<file path="src/rtl/scene_controller.sv">
// Game scene sequencer for the VGA display block: scene FSM, player position, two falling objects,
// catch/miss detection once per frame. Optional build macro SCENE_TIMEOUT_EN adds a PLAY frame limit.
module scene_controller #(
  parameter int unsigned SCR_W          = 640,
  parameter int unsigned SCR_H          = 480,
  parameter int unsigned PIC_W          = 64,
  parameter int unsigned PIC_H          = 64,
  parameter int unsigned OBJ_SIZE       = 40,
  parameter int unsigned OBJ_STEP       = 2,
  parameter int unsigned PLAYER_STEP    = 4,
  parameter int unsigned OBJ1_X0        = 100,
  parameter int unsigned OBJ2_X0        = 500,
`ifdef SCENE_TIMEOUT_EN
  parameter int unsigned OBJ2_DELAY     = 60,
  parameter int unsigned TIMEOUT_FRAMES = 1800
`else
  parameter int unsigned OBJ2_DELAY     = 60
`endif
) (
  input  logic        clk_vga,
  input  logic        rst_n,
  input  logic        frame_tick,
  input  logic        btn_start,
  input  logic        btn_left,
  input  logic        btn_right,
  output logic [2:0]  state,
  output logic [11:0] x_begin,
  output logic [11:0] y_begin,
  output logic [11:0] obj1_x_begin,
  output logic [11:0] obj1_y_begin,
  output logic [11:0] obj2_x_begin,
  output logic [11:0] obj2_y_begin,
  output logic        end_show1,
  output logic        end_show2,
  output logic [1:0]  score
);

  localparam int unsigned PW  = 12;
  localparam int unsigned EW  = 13;
  localparam int unsigned FCW = 11;

  localparam logic [PW-1:0] X_INIT = PW'((SCR_W - PIC_W) / 2);
  localparam logic [PW-1:0] X_MAX  = PW'(SCR_W - PIC_W);
  localparam logic [PW-1:0] Y_PLR  = PW'(SCR_H - PIC_H);
  localparam logic [PW-1:0] P_STEP = PW'(PLAYER_STEP);
  localparam logic [PW-1:0] O_STEP = PW'(OBJ_STEP);

  localparam logic [EW-1:0] E_PW  = EW'(PIC_W);
  localparam logic [EW-1:0] E_PH  = EW'(PIC_H);
  localparam logic [EW-1:0] E_OS  = EW'(OBJ_SIZE);
  localparam logic [EW-1:0] E_SH  = EW'(SCR_H);
  localparam logic [EW-1:0] E_PY  = EW'(SCR_H - PIC_H);
  localparam logic [EW-1:0] E_O1X = EW'(OBJ1_X0);
  localparam logic [EW-1:0] E_O2X = EW'(OBJ2_X0);

  localparam logic [FCW-1:0] FC_DELAY = FCW'(OBJ2_DELAY);
`ifdef SCENE_TIMEOUT_EN
  localparam logic [FCW-1:0] FC_SAT  = {FCW{1'b1}};
  localparam logic [FCW-1:0] FC_TOUT = FCW'(TIMEOUT_FRAMES);
`else
  localparam logic [FCW-1:0] FC_SAT  = FCW'(OBJ2_DELAY);
`endif

  typedef enum logic [2:0] {
    S_IDLE = 3'b001,
    S_PLAY = 3'b010,
    S_WIN  = 3'b100,
    S_LOSE = 3'b101
  } state_t;

  state_t         state_q, state_d;
  logic [PW-1:0]  px_q, px_d;
  logic [PW-1:0]  o1y_q, o1y_d;
  logic [PW-1:0]  o2y_q, o2y_d;
  logic           hide1_q, hide1_d;
  logic           hide2_q, hide2_d;
  logic [1:0]     score_q, score_d;
  logic [FCW-1:0] fc_q, fc_d;
  logic           start_prev_q;
  logic           eval_q, eval_d;

  logic start_edge;
  logic catch1, catch2, miss1, miss2;

  // Overlap of a 40x40 object with the player picture, all in 13-bit to keep sums exact
  function automatic logic overlap(input logic [EW-1:0] ox, input logic [EW-1:0] oy,
                                   input logic [EW-1:0] px);
    overlap = (ox < px + E_PW) && (ox + E_OS > px) &&
              (oy < E_PY + E_PH) && (oy + E_OS > E_PY);
  endfunction

  assign start_edge = btn_start & ~start_prev_q;

  always_comb begin
    catch1 = ~hide1_q & overlap(E_O1X, EW'(o1y_q), EW'(px_q));
    catch2 = ~hide2_q & overlap(E_O2X, EW'(o2y_q), EW'(px_q));
    miss1  = ~hide1_q & ~catch1 & (EW'(o1y_q) + E_OS >= E_SH);
    miss2  = ~hide2_q & ~catch2 & (EW'(o2y_q) + E_OS >= E_SH);
  end

  // Next-state and datapath: first cycle after a tick moves, second cycle evaluates
  always_comb begin
    state_d = state_q;
    px_d    = px_q;
    o1y_d   = o1y_q;
    o2y_d   = o2y_q;
    hide1_d = hide1_q;
    hide2_d = hide2_q;
    score_d = score_q;
    fc_d    = fc_q;
    eval_d  = 1'b0;

    case (state_q)
      S_IDLE: begin
        if (start_edge) begin
          state_d = S_PLAY;
          px_d    = X_INIT;
          o1y_d   = '0;
          o2y_d   = '0;
          hide1_d = 1'b0;
          hide2_d = 1'b0;
          score_d = '0;
          fc_d    = '0;
        end
      end

      S_PLAY: begin
        if (eval_q) begin
          hide1_d = hide1_q | catch1;
          hide2_d = hide2_q | catch2;
          score_d = score_q + {1'b0, catch1} + {1'b0, catch2};
          if (miss1 || miss2) begin
            state_d = S_LOSE;
          end else if (hide1_d && hide2_d) begin
            state_d = S_WIN;
`ifdef SCENE_TIMEOUT_EN
          end else if (fc_q >= FC_TOUT) begin
            state_d = S_LOSE;
`endif
          end
        end else if (frame_tick) begin
          eval_d = 1'b1;
          if (btn_left && !btn_right) begin
            px_d = (px_q < P_STEP) ? '0 : px_q - P_STEP;
          end else if (btn_right && !btn_left) begin
            px_d = (px_q >= X_MAX - P_STEP) ? X_MAX : px_q + P_STEP;
          end
          if (!hide1_q) o1y_d = o1y_q + O_STEP;
          if (!hide2_q && fc_q >= FC_DELAY) o2y_d = o2y_q + O_STEP;
          if (fc_q != FC_SAT) fc_d = fc_q + FCW'(1);
        end
      end

      S_WIN, S_LOSE: begin
        if (start_edge) state_d = S_IDLE;
      end

      default: state_d = S_IDLE;
    endcase
  end

  always_ff @(posedge clk_vga or negedge rst_n) begin
    if (!rst_n) begin
      state_q      <= S_IDLE;
      px_q         <= X_INIT;
      o1y_q        <= '0;
      o2y_q        <= '0;
      hide1_q      <= 1'b0;
      hide2_q      <= 1'b0;
      score_q      <= '0;
      fc_q         <= '0;
      start_prev_q <= 1'b0;
      eval_q       <= 1'b0;
    end else begin
      state_q      <= state_d;
      px_q         <= px_d;
      o1y_q        <= o1y_d;
      o2y_q        <= o2y_d;
      hide1_q      <= hide1_d;
      hide2_q      <= hide2_d;
      score_q      <= score_d;
      fc_q         <= fc_d;
      start_prev_q <= btn_start;
      eval_q       <= eval_d;
    end
  end

  assign state        = state_q;
  assign x_begin      = px_q;
  assign y_begin      = Y_PLR;
  assign obj1_x_begin = PW'(OBJ1_X0);
  assign obj1_y_begin = o1y_q;
  assign obj2_x_begin = PW'(OBJ2_X0);
  assign obj2_y_begin = o2y_q;
  assign end_show1    = hide1_q;
  assign end_show2    = hide2_q;
  assign score        = score_q;

endmodule

</file>
<file path="config.mk">
export PLATFORM = ihp-sg13g2
export DESIGN_NAME = scene_controller
export DESIGN_NICKNAME = d
export VERILOG_FILES = /design/src/rtl/scene_controller.sv
export SDC_FILE = /design/constraint.sdc
export NUM_CORES = 1
export LEC_CHECK = 0
export BUFFER_PORTS_ARGS = -buffer_cell sg13g2_buf_2
export CORE_ASPECT_RATIO = 2
export CORE_UTILIZATION = 54
export CTS_CLUSTER_DIAMETER = 120
export DETAILED_ROUTE_END_ITERATION = 10
export GPL_TIMING_DRIVEN = 0
export PLACE_DENSITY = 0.82
export SLEW_MARGIN = 20
export SYNTH_ARGS = -nofsm -noshare
export SYNTH_HDL_FRONTEND = slang
export SYNTH_SLANG_ARGS = --single-unit
</file>
<file path="constraint.sdc">
create_clock -name clk_vga -period 3.4 [get_ports clk_vga]
set_input_delay 0.51 -clock clk_vga [delete_from_list [all_inputs] [get_ports clk_vga]]
set_output_delay 0.51 -clock clk_vga [all_outputs]
set_load 0.02 [all_outputs]
</file>
==> results of run 1 <==
-- placed cells by master, fill, tap and decap left out, types with 2 or more instances in the layout --
master,Yosys,routed
nand4_1,7,7
or4_1,2,2
or2_1,7,7
tielo,1,28
a21oi_1,20,20
and2_1,14,14
xor2_1,8,8
buf_1,50,69
nand3_1,17,17
nor3_1,15,15
buf_2,1,45
a221oi_1,4,4
dfrbpq_1,52,52
nand3b_1,3,3
and3_1,4,4
nor2b_1,3,3
nor4_1,8,8
tiehi,1,12
nor4_2,2,2
nand2b_1,13,13
buf_8,0,9
o21ai_1,42,42
mux2_1,4,4
a21o_1,6,6
a22oi_1,9,9
or3_1,3,3
xnor2_1,12,12
nand2_1,28,28
inv_1,25,29
nor2_1,45,45
-- Yosys cell counts (all sizes together) --
cell | instances | area (um2)
o21ai | 42 | 381
xor2 | 8 | 116
nor3 | 16 | 152
nand2b | 13 | 118
inv | 25 | 136
and2 | 14 | 127
nand3 | 17 | 154
nand3b | 3 | 38.1
nor2 | 45 | 327
tiehi | 1 | 7.26
or3 | 3 | 38.1
dfrbpq | 52 | 2550
nor4 | 10 | 131
a221oi | 4 | 58.1
or4 | 2 | 29.0
buf | 51 | 372
xnor2 | 12 | 174
tielo | 1 | 7.26
a22oi | 9 | 97.6
mux2 | 4 | 72.6
nor2b | 3 | 27.2
a21o | 6 | 76.2
nand2 | 28 | 203
or2 | 7 | 63.5
and3 | 4 | 50.8
nand4 | 7 | 76.2
a21oi | 21 | 196
-- layer usage --
metal / global-route usage / routed length, um
Metal5: 0 / 4
Metal2: 0.264 / 6710
Metal4: 0.0124 / 1180
Metal3: 0.118 / 4930
-- path summary, 6_finish.rpt --
path / endpoint / cells past startpoint / slack, ps
setup / recovery: x_begin[10] / 10 / 1400
hold / removal: fc_q[10] / 1 / 310
setup reg to reg: x_begin[10] / 9 / 1610
hold reg to reg: fc_q[10] / 1 / 310
max in group asynchronous: obj2_y_begin[7] / 4 / 2150
min in group asynchronous: state[1] / 2 / 670
-- final cells by class --
cell class | count | area, um2 | area share
inverter | 25 | 136 | 0.0199
sequential | 52 | 2550 | 0.373
clock inverter | 4 | 21.8 | 0.00319
tie | 40 | 290 | 0.0425
timing repair buffer | 63 | 537 | 0.0787
buffer | 51 | 372 | 0.0545
multi-input combinational | 278 | 2710 | 0.397
clock buffer | 9 | 212 | 0.0311
-- stage by stage --
stage          instances  cell area, um2  hold slack (ps)
4_1_cts              522            6820              309
5_1_grt              522            6820              332
2_1_floorplan        446            6050              271
3_5_place_dp         509            6590              297
6_report             522            6820              308
3_3_place_gp         490            6450              287
-- registers in the layout, summed over array words and instances, names as in the netlist --
name / count
end_show1: 1
end_show2: 1
eval_q: 1
fc_q: 11
obj1_y_begin: 11
obj2_y_begin: 11
score: 2
start_prev_q: 1
state: 3
x_begin: 10
-- power breakdown --
part	internal, uW	switching [uW]
sequential	864	22.3
clock	198	149
combinational	66.8	139
-- kinds of logic (layout without fill, tap and decap cells) --
| kind of cell | Yosys count | after routing | synth area share |
|---|---|---|---|
| xor gates and xnor gates | 20 | 20 | 0.0503 |
| DFF | 52 | 52 | 0.441 |
| AOI/OAI and AO/OA | 82 | 82 | 0.140 |
| muxes | 4 | 4 | 0.0126 |
| buffers and inverters | 76 | 152 | 0.0879 |
| other | 2 | 40 | 0.00251 |
| and+or+nand+nor | 172 | 172 | 0.266 |
-- critical path, cell delays in order --
cell and delay, ps:
buf_2 60, nand2b_1 130, nor4_2 210, buf_1 250
nor2_1 200, a21o_1 170, buf_1 100, buf_1 170
nor4_1 160, a21o_1 110
==> metrics.yaml, run 1 <==
wl_um: 12800
tightestPinTransition_ps: 310
setup_tns_ps: 0
drive_above_1_share: 0.111
fin_skew_ps: 2.99
status: "complete, no violations"
utilization: 0.655
ctsHtreeMaxLevel: 3
antenna_cells: 0
setup_viol: 0
clkTransAtPathRegs_ps: 30
cts_buffers: 9
drc: 0
post_cts_resized: 0
arrival_ps: 2050
clockRootBuffer: "buf_8"
tritoncts: "built"
p_per_area_nw_per_um2: 211
post-dp-hpwl_um: 10300
gp_congestion: 0.570
critPathKind: "in -> reg"
crit_required_ps: 3460
cts_buffer_depth: 2
post-place-ws_ps: 1250
synth_cells: 408
area_delta_synth_final_pct: 18.1
synth-seq-cells: 52
holdCritStartpoint: "fc_q[10]"
grt.total_usage: 0.0931
fin_ws_ps: 1400
fin_nets: 526
cts_setup_buffers: 0
vdd_drop_max_mv: 5.89
io_pins: 85
crit_path_end_kind: "flip-flop"
yosysUniqueCellTypes: 31
nFillCells: 524
overflow: 0
first_global_vias: 3065
p_total_uw: 1440
drv_fanout: 0
syn_area_per_cell_um2: 14.2
hold_viol_final: 0
clk_latency_ps: 180
antenna_found_initial: 0
reg2reg_from: "start_prev_q"
drv_cap: 0
port_buffers: 44
grt_max_degree: 9
cts.sinks: 52
start_kind: "input port"
vias_per_cell: 6.12
finalCritPeriodShare: 0.587
yosys_warnings: 1
rsz0062_at_grt: "false"
dieArea_um2: 19600
crit_path_max_fanout: 8
die_w_um: 108
fmax_ghz: 0.501
slew_violations: 0
row_count: 38
grt_pass1_wl_um: 20200
wire_per_inst_um: 24.6
crit_start: "btn_start"
drtIter0Drc: 234
ant_nets: 0
hold_class: "reg -> reg"
maxSlewHeadroom: 0.877
layout_min_cycle_time_ps: 2000
cts_hold_buffers: 0
syn_area_um2: 5780
p_leak_uw: 0.259
initial_core_util: 0.555
fp.coreArea_um2: 10400
yosysSeqAreaShare: 0.441
via_count: 3194
num_tap_cells: 0
dr.pass1.iters: 4
die_h_um: 181
No activity file was read; power rests on OpenSTA's default activity.
==> run 2, diff against run 1 <==
- clock period: 3.4 -> 1.9 ns (I/O delays scaled with it)
==> run 2 against run 1 <==
Compared with the run above:
- routed wire length is 0.10% lower
- worst setup slack worse by 1200 ps
- highest routed layer unchanged
- largest cell class unchanged
- non-clock buffer count stayed put
- final area is 0.11% higher
- global-route usage stayed put
- sequential power is 79% higher
==> metrics.yaml, run 2 (synthesis gave the netlist of run 1 again) <==
first_global_vias: 3065  # unchanged
grt_max_degree: 9  # unchanged
p_per_area_nw_per_um2: 377  # was 211 nW/um2
cts.sinks: 52  # unchanged
finalCritPeriodShare: 0.894
post-dp-hpwl_um: 10300  # unchanged
initial_core_util: 0.555  # unchanged
overflow: 0  # unchanged
via_count: 3181  # was 3,194
cts_setup_buffers: 0  # unchanged
antenna_cells: 0  # unchanged
fin_skew_ps: 3.01  # was 2.99 ps
drc: 0  # unchanged
crit_path_max_fanout: 8  # unchanged
p_total_uw: 2580  # was 1440 uW
cts_buffer_depth: 2  # unchanged
maxSlewHeadroom: 0.877  # about the same
cts_hold_buffers: 0  # unchanged
drive_above_1_share: 0.115  # was 0.111
vias_per_cell: 6.09  # was 6.12
vdd_drop_max_mv: 10.5  # was 5.89 mV
grt_pass1_wl_um: 20200  # unchanged
nFillCells: 523  # was 524
grt.total_usage: 0.0931  # unchanged
clk_latency_ps: 180  # about the same
dpl_cell_area_um2: 6590  # unchanged
hold_viol_final: 0  # unchanged
stdcell_area_um2: 6830  # was 6820 um2
final_common_cell: "buf_1"  # unchanged
die_w_um: 108  # unchanged
critPathKind: "reg -> reg"  # was in -> reg
ctsHtreeMaxLevel: 3  # unchanged
start_kind: "flip-flop"  # was input port
tritoncts: "built"  # unchanged
dieArea_um2: 19600  # unchanged
fmax_ghz: 0.589
setup_viol: 0  # unchanged
layout_min_cycle_time_ps: 1700
die_h_um: 181  # unchanged
wire_per_inst_um: 24.5  # was 24.6 um
fin_ws_ps: 201  # was 1400 ps
clockRootBuffer: "buf_8"  # unchanged
post-place-ws_ps: -29.4  # was 1250 ps
rsz0062_at_grt: "false"  # unchanged
crit_required_ps: 1950  # was 3460 ps
wl_um: 12800  # about the same
fp.coreArea_um2: 10400  # unchanged
reg2reg_slack_ps: 200  # was 1610 ps
drv_cap: 0  # unchanged
io_pins: 85  # unchanged
port_buffers: 44  # unchanged
wirelength_metal2_um: 6710  # about the same
clkTransAtPathRegs_ps: 30  # about the same
row_count: 38  # unchanged
status: "complete, no violations"  # unchanged
antenna_found_initial: 0  # unchanged
fin_nets: 526  # unchanged
arrival_ps: 1750  # was 2050 ps
metal3_length_um: 4890  # was 4930 um
num_tap_cells: 0  # unchanged
final_cell_mix: "68 x buf_1, 52 x dfrbpq_1, 46 x buf_2"  # was 69 x buf_1, 52 x dfrbpq_1, 45 x nor2_1, 45 x buf_2, 42 x o21ai_1
drtIter0Drc: 230  # was 234
ant_nets: 0  # unchanged
route.metal4.wl_um: 1180  # about the same
hold_class: "in -> reg"  # was reg -> reg
cts_buffers: 9  # unchanged
dr.pass1.iters: 4  # unchanged
crit_path_end_kind: "flip-flop"  # unchanged
p_leak_uw: 0.259  # about the same
drv_fanout: 0  # unchanged
slew_violations: 0  # unchanged
tightestPinTransition_ps: 308  # was 310 ps
area_delta_synth_final_pct: 18.2  # was 18.1%
gp_congestion: 0.570  # unchanged
[run 2: timing repair]
item | 4_1_cts | 5_1_grt
gates resized for setup | 0 | 2
endpoints found under the setup margin | 0 | 2
endpoints found under the hold margin | 0 | 0
[run 2: layout make-up]
cell class / instances / area [um2] / area share
buffer: 51 / 372 / 0.0544
clock buffer: 9 / 212 / 0.0311
sequential: 52 / 2550 / 0.373
clock inverter: 4 / 21.8 / 0.00319
tie: 40 / 290 / 0.0425
multi-input combinational: 278 / 2710 / 0.397
inverter: 25 / 136 / 0.0199
timing repair buffer: 63 / 539 / 0.0789
[run 2: final timing paths]
path	from	to	cells past startpoint
max reg2reg	x_begin[3]	x_begin[7]	9
min	btn_start	start_prev_q	1
max	x_begin[3]	x_begin[7]	9
min reg2reg	fc_q[10]	fc_q[10]	1
max in group asynchronous	rst_n	obj2_y_begin[7]	4
min in group asynchronous	rst_n	state[2]	2
[run 2: where the power goes]
group | internal (uW) | switching, uW
sequential | 1550 | 39.6
clock | 355 | 267
combinational | 120 | 248
total | 2020 | 554
[run 2: metal layers]
metal	track usage	share of wire
Metal5	0	0.0012
Metal3	0.118	0.38
Metal4	0.0124	0.092
Metal2	0.264	0.52
[run 2: critical path, stage by stage, from the launching register on]
cell	delay [ps]
dfrbpq_1	230
buf_1	110
buf_1	150
nand3_1	110
nor2_1	90
o21ai_1	170
nand3_1	300
nor4_1	230
o21ai_1	100
a21oi_1	80
[run 2: metrics by stage]
stage	setup TNS, ps	std cells	util	hold WS, ps
floorplan	0	446	-	271
global placement	-434	490	0.620	287
detailed placement	-29.4	509	0.633	297
CTS	0	522	0.655	193
global route	0	522	0.656	180
finish	0	522	0.656	203
==> run 3, diff against run 2 <==
- CORE_ASPECT_RATIO: 2 -> unset
==> run 3 against run 2 <==
Compared with the run above:
- fmax down 1.5%
- die area is 2.2% lower
- sequential power barely moved
- worst hold slack got worse by 52 ps
- final area fell by 1.2%
- clock skew rose by 2.7 ps
- critical path depth fell by 1
- non-clock buffer count rose by 1
- worst setup slack got worse by 26 ps
- sequential share of layout area grew 0.45 points
- critical path type unchanged
- critical endpoint is now x_begin[9]
- largest cell class unchanged
- highest routed layer unchanged
==> metrics.yaml, run 3 (synthesis gave the netlist of run 1 again) <==
grt_max_degree: 9  # unchanged
finalCritPeriodShare: 0.908  # was 0.894
stdcell_area_um2: 6750  # was 6830 um2
metal3_length_um: 5460  # was 4890 um
power.share.sequential: 0.667  # was 0.616
p_clk_frac: 0.178  # was 0.241
antenna_cells: 0  # unchanged
slew_violations: 0  # unchanged
start_kind: "flip-flop"  # unchanged
area_delta_synth_final_pct: 16.8  # was 18.2%
reg2reg_slack_ps: 180  # was 200 ps
worstPathCellList: "nand2b_1 > nor2_1 > buf_1 > buf_1 > nand2_1 > o21ai_1 > nand2_1 > o21ai_1"  # was buf_1 > buf_1 > nand3_1 > nor2_1 > o21ai_1 > nand3_1 > nor4_1 > o21ai_1 > a21oi_1
switching_power_uw: 525  # was 554 uW
cts_hold_buffers: 0  # unchanged
p_leak_uw: 0.236  # was 0.259 uW
num_tap_cells: 0  # unchanged
cts_setup_buffers: 0  # unchanged
hold_depth: 1  # unchanged
maxSlewHeadroom: 0.881  # was 0.877
grt.total_usage: 0.0863  # was 0.0931
dieArea_um2: 19200  # was 19,600 um2
post-place-ws_ps: 91.9  # was -29.4 ps
cpPeakStageDelay_ps: 260  # was 300 ps
dr.pass1.iters: 4  # unchanged
drive_above_1_share: 0.111  # was 0.115
combPwrFrac: 0.155  # was 0.143
tightestPinTransition_ps: 298  # was 308 ps
overflow: 0  # unchanged
hold_end: "start_prev_q"  # unchanged
fin_nets: 527  # was 526
via_count: 3036  # was 3,181
first_global_vias: 3036  # was 3,065
cts_buffers: 9  # unchanged
wire_per_inst_um: 23.1  # was 24.5 um
die_h_um: 138  # was 181 um
wl_um: 12100  # was 12,800 um
die_w_um: 138  # was 108 um
fin_ws_ps: 176  # was 201 ps
hold_viol_final: 0  # unchanged
drv_cap: 0  # unchanged
vias_per_cell: 5.80  # was 6.09
port_buffers: 44  # unchanged
switching_share: 0.222  # was 0.215
critical-path-top-delay-family: "simple AND/OR/NAND/NOR gates"  # unchanged
setup_tns_ps: 0  # unchanged
cts_buffer_depth: 2  # unchanged
crit_path_max_fanout: 8  # unchanged
ant_nets: 0  # unchanged
ctsHtreeMaxLevel: 3  # unchanged
dpl_cell_area_um2: 6600  # was 6590 um2
gp_congestion: 0.546  # was 0.570
clk_latency_ps: 230  # was 180 ps
layout_min_cycle_time_ps: 1720  # was 1700 ps
drc: 0  # unchanged
fin_skew_ps: 5.70  # was 3.01 ps
reg2regPathDepth: 8  # was 9
nFillCells: 522  # was 523
vdd_drop_max_mv: 3.88  # was 10.5 mV
post-dp-hpwl_um: 9600  # was 10,300 um
drtIter0Drc: 257  # was 230
crit_path_end_kind: "flip-flop"  # unchanged
critical_path_depth: 8  # was 9
arrival_ps: 1810  # was 1750 ps
multi_input_comb_area_um2: 2710  # about the same
ff_latch_area_um2: 2550  # unchanged
fp.coreArea_um2: 10100  # was 10,400 um2
critPathKind: "reg -> reg"  # unchanged
critical-path-slowest-cell: "nand2_1"  # was nand3_1
final_common_cell: "buf_1"  # unchanged
r2r-end: "x_begin[9]"  # was x_begin[7]
fmax_ghz: 0.580  # was 0.589 GHz
cts.sinks: 52  # unchanged
hold_class: "in -> reg"  # unchanged
initial_core_util: 0.572  # was 0.555
grt_pass1_wl_um: 19200  # was 20,200 um
post_cts_resized: 0  # unchanged
setup_viol: 0  # unchanged
final_cell_mix: "70 x buf_1, 52 x dfrbpq_1, 45 x nor2_1, 45 x buf_2, 42 x o21ai_1"  # was 68 x buf_1, 52 x dfrbpq_1, 46 x buf_2
reg2reg_from: "state[2]"  # was x_begin[3]
status: "complete, no violations"  # unchanged
wirelength_metal2_um: 5980  # was 6710 um
rsz0062_at_grt: "false"  # unchanged
io_pins: 85  # unchanged
clkTransAtPathRegs_ps: 50  # was 30 ps
clockRootBuffer: "buf_4"  # was buf_8
p_per_area_nw_per_um2: 350  # was 377 nW/um2
crit_required_ps: 1990  # was 1950 ps
holdCritStartpoint: "btn_start"  # unchanged
antenna_found_initial: 0  # unchanged
tritoncts: "built"  # unchanged
route.metal4.wl_um: 589  # was 1180 um
drv_fanout: 0  # unchanged
intPower_uw: 1840  # was 2020 uW
cp_num_buf_inv: 2  # unchanged
row_count: 26  # was 38
## run 3: changes by cell type in the layout (fill, tap and decap cells not counted)
cell / change
buf_8: -9
buf_1: +2
buf_4: +9
a21oi_1: +1
buf_2: -1
a21oi_2: -1
## run 3: worst max path at each step
stage | slack [ps] | startpoint | to
after global routing | 20 | state[2] | x_begin[9]
after CTS | 190 | state[2] | x_begin[9]
after floorplan | 460 | btn_start | obj2_y_begin[11]
after detailed placement | 90 | btn_start | x_begin[10]
after global placement | 10 | btn_start | x_begin[4]
final | 180 | state[2] | x_begin[9]
## run 3: worst register-to-register path, stage delays in order (launching register included)
cell and delay (ps):
dfrbpq_1 230, nand2b_1 190, nor2_1 210, buf_1 160, buf_1 220, nand2_1 260, o21ai_1 160, nand2_1 80
o21ai_1 70
## run 3: per-stage QoR
stage	utilization	hold WS [ps]	power [uW]	std cells
3_3_place_gp	0.639	288	1930	490
2_1_floorplan	-	271	1830	446
6_report	0.669	151	2360	523
5_1_grt	0.669	126	2450	523
3_5_place_dp	0.653	294	1960	510
4_1_cts	0.669	141	2370	523
## run 3: routing by layer
metal   track usage  part of all wire  vias to the layer above
Metal1            -                 -                     1578
Metal2        0.219              0.50                     1328
Metal3        0.135              0.45                      126
Metal4      0.00145             0.049                        4
Metal5            0            0.0017                        -
## run 3: final cells by class
cell class              count  area share
clock buffers               9      0.0194
flip-flops and latches     52       0.377
multi-input cells         278       0.401
repair buffers             64      0.0806
tie cells                  40      0.0430
inverters                  25      0.0202
clock inverters             4     0.00323
plain buffers              51      0.0551
## run 3: power groups by stage
stage	logic [uW]	clock network, uW	registers (uW)
after floorplan	220	0	1610
after global placement	332	0	1600
after detailed placement	358	0	1600
after CTS	359	431	1580
after global routing	401	463	1580
final	366	421	1580
